`config.mk`:
```
export PLATFORM = ihp-sg13g2
export DESIGN_NAME = fetch_unit_flat
export DESIGN_NICKNAME = d
export VERILOG_FILES = /design/src/rtl/cpu_types_pkg.sv /design/src/rtl/fetch_unit_if.sv /design/src/rtl/fetch_unit.sv /design/src/flat_wrapper.sv
export SDC_FILE = /design/constraint.sdc
export NUM_CORES = 1
export LEC_CHECK = 0
export ABC_AREA = 1
export BUFFER_PORTS_ARGS = -buffer_cell sg13g2_buf_4
export CAP_MARGIN = 25
export CORE_MARGIN = 22
export CORE_UTILIZATION = 45
export CTS_CLUSTER_SIZE = 4
export DETAILED_ROUTE_END_ITERATION = 10
export GPL_TIMING_DRIVEN = 0
export MAX_ROUTING_LAYER = Metal4
export PLACE_DENSITY = 0.7
export REMOVE_ABC_BUFFERS = 1
export SETUP_SLACK_MARGIN = 0.3
export SLEW_MARGIN = 20
export SYNTH_ARGS = -nofsm -noshare
export SYNTH_HDL_FRONTEND = slang
export SYNTH_SLANG_ARGS = --single-unit
```
`constraint.sdc`:
```
create_clock -name CLK -period 2.55 [get_ports CLK]
set_input_delay 0.1275 -clock CLK [delete_from_list [all_inputs] [get_ports CLK]]
set_output_delay 0.1275 -clock CLK [all_outputs]
set_load 0.1 [all_outputs]
```
`src/rtl/cpu_types_pkg.sv`:
```
// Shared types for the MIPS datapath: machine word, HALT opcode and the
// fetch-stage state encoding.
package cpu_types_pkg;

  typedef logic [31:0] word_t;

  localparam logic [5:0] HALT_OPCODE = 6'b111111;
  localparam word_t      INSTR_BYTES = 32'd4;

  typedef enum logic [1:0] {
    IDLE   = 2'd0,
    REQ    = 2'd1,
    WAIT   = 2'd2,
    HALTED = 2'd3
  } fetch_state_t;

  // Word-align an address by dropping the byte-offset bits.
  function automatic word_t word_align(input word_t addr);
    return addr & ~32'd3;
  endfunction

endpackage

```
`src/rtl/fetch_unit_if.sv`:
```
// Fetch-stage bundle: instruction-memory port, decode-side buffer, redirect
// and halt controls, plus the FSM state for observation.
//
// Handshake: the decode buffer transfers on a cycle where instr_valid and
// instr_ready are both 1 at the rising clock edge; while instr_valid=1 and
// instr_ready=0 the buffer (instr, instr_pc, instr_npc, instr_valid) holds
// stable unless a redirect or halt flushes it.
interface fetch_unit_if;
  import cpu_types_pkg::*;

  logic         imemREN;
  word_t        imemaddr;
  logic         ihit;
  word_t        imemload;
  word_t        instr;
  word_t        instr_pc;
  word_t        instr_npc;
  logic         instr_valid;
  logic         instr_ready;
  logic         redirect;
  word_t        redirect_addr;
  logic         halt;
  logic         halted;
  fetch_state_t state;

  modport master (
    output imemREN, imemaddr, instr, instr_pc, instr_npc, instr_valid,
           halted, state,
    input  ihit, imemload, instr_ready, redirect, redirect_addr, halt
  );

  modport slave (
    input  imemREN, imemaddr, instr, instr_pc, instr_npc, instr_valid,
           halted, state,
    output ihit, imemload, instr_ready, redirect, redirect_addr, halt
  );

endinterface

```
`src/rtl/fetch_unit.sv`:
```
// Instruction fetch stage: owns the PC, issues instruction-memory reads and
// holds one fetched word for decode; accepts redirects and stops on halt.
module fetch_unit
  import cpu_types_pkg::*;
#(
  parameter word_t PC_INIT = 32'h0000_0000
) (
  input  logic          CLK,
  input  logic          nRST,
  fetch_unit_if.master  fif
);

  fetch_state_t state, next_state;
  word_t        pc, pc_next;
  word_t        instr_q, instr_pc_q, instr_npc_q;
  logic         valid_q;
  logic         buf_load, buf_clear;
  logic         buf_free;

  assign buf_free = !valid_q || fif.instr_ready;

  always_ff @(posedge CLK or negedge nRST) begin
    if (!nRST) begin
      state <= IDLE;
      pc    <= PC_INIT;
    end else begin
      state <= next_state;
      pc    <= pc_next;
    end
  end

  // Priority: halt over redirect over normal fetch/consume.
  always_comb begin
    next_state = state;
    pc_next    = pc;
    buf_load   = 1'b0;
    buf_clear  = 1'b0;
    if (fif.halt) begin
      next_state = HALTED;
      buf_clear  = 1'b1;
    end else if (state == HALTED) begin
      next_state = HALTED;
    end else if (fif.redirect) begin
      next_state = REQ;
      pc_next    = word_align(fif.redirect_addr);
      buf_clear  = 1'b1;
    end else begin
      case (state)
        IDLE: next_state = REQ;
        REQ: begin
          if (fif.ihit && buf_free) begin
            buf_load = 1'b1;
            pc_next  = pc + INSTR_BYTES;
          end else if (valid_q && !fif.instr_ready) begin
            // A response arriving now is dropped; the same PC is refetched.
            next_state = WAIT;
          end else if (valid_q && fif.instr_ready) begin
            buf_clear = 1'b1;
          end
        end
        WAIT: begin
          if (valid_q && fif.instr_ready) begin
            buf_clear  = 1'b1;
            next_state = REQ;
          end else if (!valid_q) begin
            next_state = REQ;
          end
        end
        default: next_state = IDLE;
      endcase
    end
  end

  always_ff @(posedge CLK or negedge nRST) begin
    if (!nRST) begin
      instr_q     <= '0;
      instr_pc_q  <= '0;
      instr_npc_q <= INSTR_BYTES;
      valid_q     <= 1'b0;
    end else if (buf_load) begin
      instr_q     <= fif.imemload;
      instr_pc_q  <= pc;
      instr_npc_q <= pc + INSTR_BYTES;
      valid_q     <= 1'b1;
    end else if (buf_clear) begin
      valid_q     <= 1'b0;
    end
  end

  // Memory-side outputs depend only on registered state and PC.
  assign fif.imemREN     = (state == REQ);
  assign fif.imemaddr    = pc;
  assign fif.halted      = (state == HALTED);
  assign fif.state       = state;
  assign fif.instr       = instr_q;
  assign fif.instr_pc    = instr_pc_q;
  assign fif.instr_npc   = instr_npc_q;
  assign fif.instr_valid = valid_q;

endmodule
```
`src/flat_wrapper.sv`:
```
// flat-port wrapper written by rule: the top's interface ports become plain ports
module fetch_unit_flat import cpu_types_pkg::*;
#(
  parameter word_t PC_INIT = 32'h0000_0000
)
  (CLK, nRST, fif_imemREN, fif_imemaddr, fif_instr, fif_instr_pc, fif_instr_npc, fif_instr_valid, fif_halted, fif_state, fif_ihit, fif_imemload, fif_instr_ready, fif_redirect, fif_redirect_addr, fif_halt);
  fetch_unit_if fif_i ();
  input  logic CLK;
  input  logic nRST;
  output wire logic [$bits(fif_i.imemREN)-1:0] fif_imemREN;
  output wire logic [$bits(fif_i.imemaddr)-1:0] fif_imemaddr;
  output wire logic [$bits(fif_i.instr)-1:0] fif_instr;
  output wire logic [$bits(fif_i.instr_pc)-1:0] fif_instr_pc;
  output wire logic [$bits(fif_i.instr_npc)-1:0] fif_instr_npc;
  output wire logic [$bits(fif_i.instr_valid)-1:0] fif_instr_valid;
  output wire logic [$bits(fif_i.halted)-1:0] fif_halted;
  output wire logic [$bits(fif_i.state)-1:0] fif_state;
  input wire logic [$bits(fif_i.ihit)-1:0] fif_ihit;
  input wire logic [$bits(fif_i.imemload)-1:0] fif_imemload;
  input wire logic [$bits(fif_i.instr_ready)-1:0] fif_instr_ready;
  input wire logic [$bits(fif_i.redirect)-1:0] fif_redirect;
  input wire logic [$bits(fif_i.redirect_addr)-1:0] fif_redirect_addr;
  input wire logic [$bits(fif_i.halt)-1:0] fif_halt;
  assign fif_imemREN = fif_i.imemREN;
  assign fif_imemaddr = fif_i.imemaddr;
  assign fif_instr = fif_i.instr;
  assign fif_instr_pc = fif_i.instr_pc;
  assign fif_instr_npc = fif_i.instr_npc;
  assign fif_instr_valid = fif_i.instr_valid;
  assign fif_halted = fif_i.halted;
  assign fif_state = fif_i.state;
  assign fif_i.ihit = fif_ihit;
  assign fif_i.imemload = fif_imemload;
  assign fif_i.instr_ready = fif_instr_ready;
  assign fif_i.redirect = fif_redirect;
  assign fif_i.redirect_addr = fif_redirect_addr;
  assign fif_i.halt = fif_halt;
  fetch_unit #(.PC_INIT(PC_INIT)) u_core (.CLK(CLK), .nRST(nRST), .fif(fif_i));
endmodule
```
==> PnR_summary.wiki <==
{| class="wikitable"
! Metric !! Value
|-
| End of the worst register-to-register path || u_core.fif.instr_npc[30]
|-
| Vias post-DR || 5034
|-
| ANT nets after route || 0
|-
| Kind of end point of the critical path || flop
|-
| Mean Syn Cell Area || 18.8 um^2
|-
| Data required, critical path || 2.78 ns
|-
| Floorplan die area || 0.0377 mm^2
|-
| Total power || 0.00668 W
|-
| Global-route congestion overflow total || 0
|-
| Vias in the first global route || 5325
|-
| Sw power || 0.00164 W
|-
| First-pass GRT wire length || 41000 um
|-
| Detailed placement HPWL || 20600 um
|-
| Switching power share of the total || 0.245
|-
| Number of max-fanout violations in the final report || 1
|-
| Router iterations before antenna repair || 4
|-
| Sequential cell area fraction in the yosys report || 0.603
|-
| Worst skew pair latency || 0.37 ns
|-
| Leakage Power || 559 nW
|-
| Metal3 routed wirelength || 12000 um
|-
| Starting density of the core || 0.460
|-
| Final weighted congestion in routability-driven placement || 0.702
|-
| Layout Nets || 961
|-
| Fin worst setup slack || 0.467 ns
|-
| Category of the critical setup timing path || flop to flop
|-
| Top-Level Pins || 203
|-
| Beginning of the worst hold path || fif_redirect_addr[27]
|-
| Deepest clock path buffer count || 3
|-
| Standard cell with the maximum stage delay on the critical path || dfrbpq_2
|-
| CTS tree || done
|-
| Routed length per placed instance || 31.6 um
|-
| Number of different library cells in the post-synthesis netlist || 24
|-
| Clock period minus final worst setup slack || 2.08 ns
|-
| Hold Path End || u_core.fif.imemaddr[27]
|-
| Number of instances in the synthesized netlist || 540
|-
| Flop pwr share || 0.437
|-
| Final slew viol count || 0
|-
| Number of DRC violations after detailed-routing iteration 0 || 219
|-
| Cell-by-cell listing of the critical path || nand2_2, nor3_2, nand4_1, buf_2, nor3_2, nand4_1, buf_4, nor3_2, buf_1, nand2_2, nor4_2, nand2_1, xnor2_1, buf_1, a21oi_1
|-
| Number of warnings reported in the yosys synthesis log || 1
|-
| Total number of clock tree sinks || 125
|-
| VDD IR-drop max || 4540 uV
|-
| Largest driver fanout on the critical path || 6
|-
| Via-to-Cell Ratio || 5.64
|-
| Depth of the CTS H-tree || 5
|-
| Combined global-route utilization of all metal layers || 0.138
|-
| RSZ-0062 raised after global routing || no
|-
| Pin slew with the least headroom to its limit || 0.269 ns
|-
| Violations in the final reports || fanout limit
|-
| Fraction of final layout cells sized beyond drive strength 1 || 0.293
|-
| Smallest hold slack || 0.0275 ns
|-
| Fmax || 0.480 GHz
|-
| Number of antenna violations at the first check in global routing || 0
|-
| Total power divided by cell area || 425 mW/mm^2
|-
| Layout filler cell count || 950
|-
| Reg2reg start || u_core.fif.imemaddr[2]
|-
| Routed length on Metal2 || 15400 um
|-
| # port buffers || 194
|-
| Cell count of the worst hold path || 3
|-
| Outcome || finished, violations left
|-
| Tap Count || 0
|-
| Clock share of power || 0.390
|-
| Metal4 usage || 0.00109
|-
| Peak per-stage delay on the critical path || 0.21 ns
|-
| Metal4 wire len || 796 um
|-
| Slew headroom || 0.893
|-
| Layer with the highest usage || Metal2
|-
| Cell count of the worst reg-to-reg path || 15
|-
| Clock root buffer || buf_8
|-
| Residual DRC || 0
|-
| Cts bufs inserted || 49
|-
| Max-cap violations || 0
|-
| Layout Area Growth over Synthesis || 54.9%
|-
| Number of endpoints failing setup at the final stage || 0
|-
| Portion of total power attributed to combinational logic || 0.173
|-
| Clock slew at reported path FFs || 0.02 ns
|-
| Placement row count || 39
|-
| Floorplan Core Area || 0.0221 mm^2
|-
| CP arrival || 2.31 ns
|-
| Clock tree skew after final layout || 0.0178 ns
|-
| Routed WL || 28200 um
|-
| Cell Area, Synth || 0.0102 mm^2
|-
| Maximum number of pins on one net before global-route repair || 17
|-
| Critical path launch point type || flop
|-
| Hold Violations, Final || 0
|-
| Class of the tightest hold or removal check || input port to flop
|-
| Die Span Y || 194 um
|-
| Metal3 GRT Util || 0.148
|-
| DIE WIDTH || 194 um
|-
| Power Internal || 0.00504 W
|-
| Most numerous cell on the critical path || nor3_2
|-
| Antenna Diode Count || 0
|-
| Worst reg2reg setup slack || 0.47 ns
|-
| Portion of the clock cycle consumed by the worst path in the final layout || 0.817
|-
| Place WS || -0.111 ns
|-
| Metal2 track demand over resource || 0.262
|-
| Number of flip-flops and latches in the synthesized netlist || 125
|}
==> cells in the final DEF (no fill, tap or decap) <==
cell,n
a21oi_1,64
inv_1,65
nor3_2,4
nand2_1,42
buf_2,3
buf_1,81
nand2_2,2
buf_8,34
buf_4,195
nor4_2,1
nand3_1,6
dfrbpq_1,123
a22oi_1,10
nor3_1,5
nand2b_1,6
nor2b_1,5
nand4_1,3
o21ai_1,39
xor2_1,1
dlygate4sd3_1,47
dfrbpq_2,2
a21oi_2,2
xnor2_1,17
mux2_2,2
buf_16,16
and2_1,5
mux2_1,57
nor2_1,49
tielo,6
==> power groups by stage <==
stage | Clock, W | Combinational [W] | Sequential (W)
CTS | 0.00262 | 0.00115 | 0.00292
floorplan | 0 | 0.000194 | 0.00346
global placement | 0 | 0.00108 | 0.00293
detailed placement | 0 | 0.00110 | 0.00293
global route | 0.00274 | 0.00120 | 0.00293
finish | 0.00260 | 0.00116 | 0.00292
==> per-layer routing <==
layer | part of all wire | vias to the layer above
Metal2 | 0.55 | 2356
Metal1 | - | 2588
Metal5 | 0 | -
Metal3 | 0.43 | 90
Metal4 | 0.028 | 0
==> sequential cells by signal (all words and copies together), names as in the netlist <==
register,flops
u_core.fif.instr_pc,30
u_core.fif.imemaddr,30
u_core.fif.state,2
u_core.fif.instr_npc,30
u_core.fif.instr,32
u_core.fif.instr_valid,1
==> cells by family (layout without fill, tap and decap cells) <==
kind of cell	after synthesis	count (layout)	synth area share
AND/OR/NAND/NOR	128	128	0.103
flip-flops	125	125	0.603
AO/OA/AOI/OAI	115	115	0.105
buffers and inverters	94	441	0.0563
multiplexers	59	59	0.106
XOR/XNOR	18	18	0.0257
other	1	6	0.000715
==> cells in the mapped netlist <==
master,count,area share
a21oi_1,65,0.058
a21oi_2,1,0.0014
a22oi_1,10,0.011
and2_1,5,0.0045
buf_1,31,0.022
buf_2,1,0.00089
dfrbpq_1,125,0.60
inv_1,62,0.033
mux2_1,57,0.10
mux2_2,2,0.0039
nand2_1,42,0.030
nand2_2,2,0.0021
nand2b_1,6,0.0054
nand3_1,6,0.0054
nand4_1,3,0.0032
nor2_1,49,0.035
nor2b_1,5,0.0045
nor3_1,5,0.0045
nor3_2,4,0.0064
nor4_2,1,0.0021
o21ai_1,39,0.035
tielo,1,0.00071
xnor2_1,17,0.024
xor2_1,1,0.0014
==> through the flow <==
stage | setup TNS [ns] | util | instances | area [um^2]
after floorplan | -241.58 | - | 513 | 9950
after global placement | -291.46 | 0.578 | 707 | 12800
after detailed placement | -0.600 | 0.599 | 771 | 13200
after CTS | 0 | 0.705 | 876 | 15600
after global routing | 0 | 0.712 | 892 | 15700
final | 0 | 0.712 | 892 | 15700
==> cell type report <==
type	instances	area (um^2)	share of cell area
sequential	125	6130	0.390
inverter	62	337	0.0215
multi-input combinational	320	3450	0.220
tie	6	43.5	0.00277
clock buffer	49	1500	0.0957
timing repair buffer	327	4240	0.270
clock inverter	3	16.3	0.00104
==> worst max path at each step <==
| stage | from | endpoint | slack [ns] | cells past startpoint |
|---|---|---|---|---|
| 6_report | u_core.fif.imemaddr[2] | u_core.fif.instr_npc[30] | 0.47 | 15 |
| 5_1_grt | u_core.fif.imemaddr[2] | u_core.fif.instr_npc[30] | 0.29 | 15 |
| 4_1_cts | u_core.fif.imemaddr[2] | u_core.fif.imemaddr[27] | 0.30 | 15 |
| 3_5_place_dp | u_core.fif.imemaddr[2] | u_core.fif.imemaddr[27] | -0.11 | 11 |
| 3_3_place_gp | fif_redirect | u_core.fif.instr_npc[27] | -2.99 | 5 |
| 2_1_floorplan | u_core.fif.state[0] | u_core.fif.instr_npc[27] | -2.61 | 5 |
==> repair_timing <==
item / in CTS / in global routing
hold buffers: 43 / 4
hold endpoints to repair: 43 / 4
setup buffers: 10 / 12
setup endpoints to repair: 24 / 31
pin swaps: 6 / 10
gates resized for setup: 0 / 3
==> critical path, delay by kind of cell, from the launching register on <==
kind | cells | cell delay [ns]
flops | 1 | 0.21
xor+xnor | 1 | 0.12
simple gates | 9 | 1.11
buf+inv | 4 | 0.43
compound gates | 1 | 0.07
(Power assumes the default switching activity.)
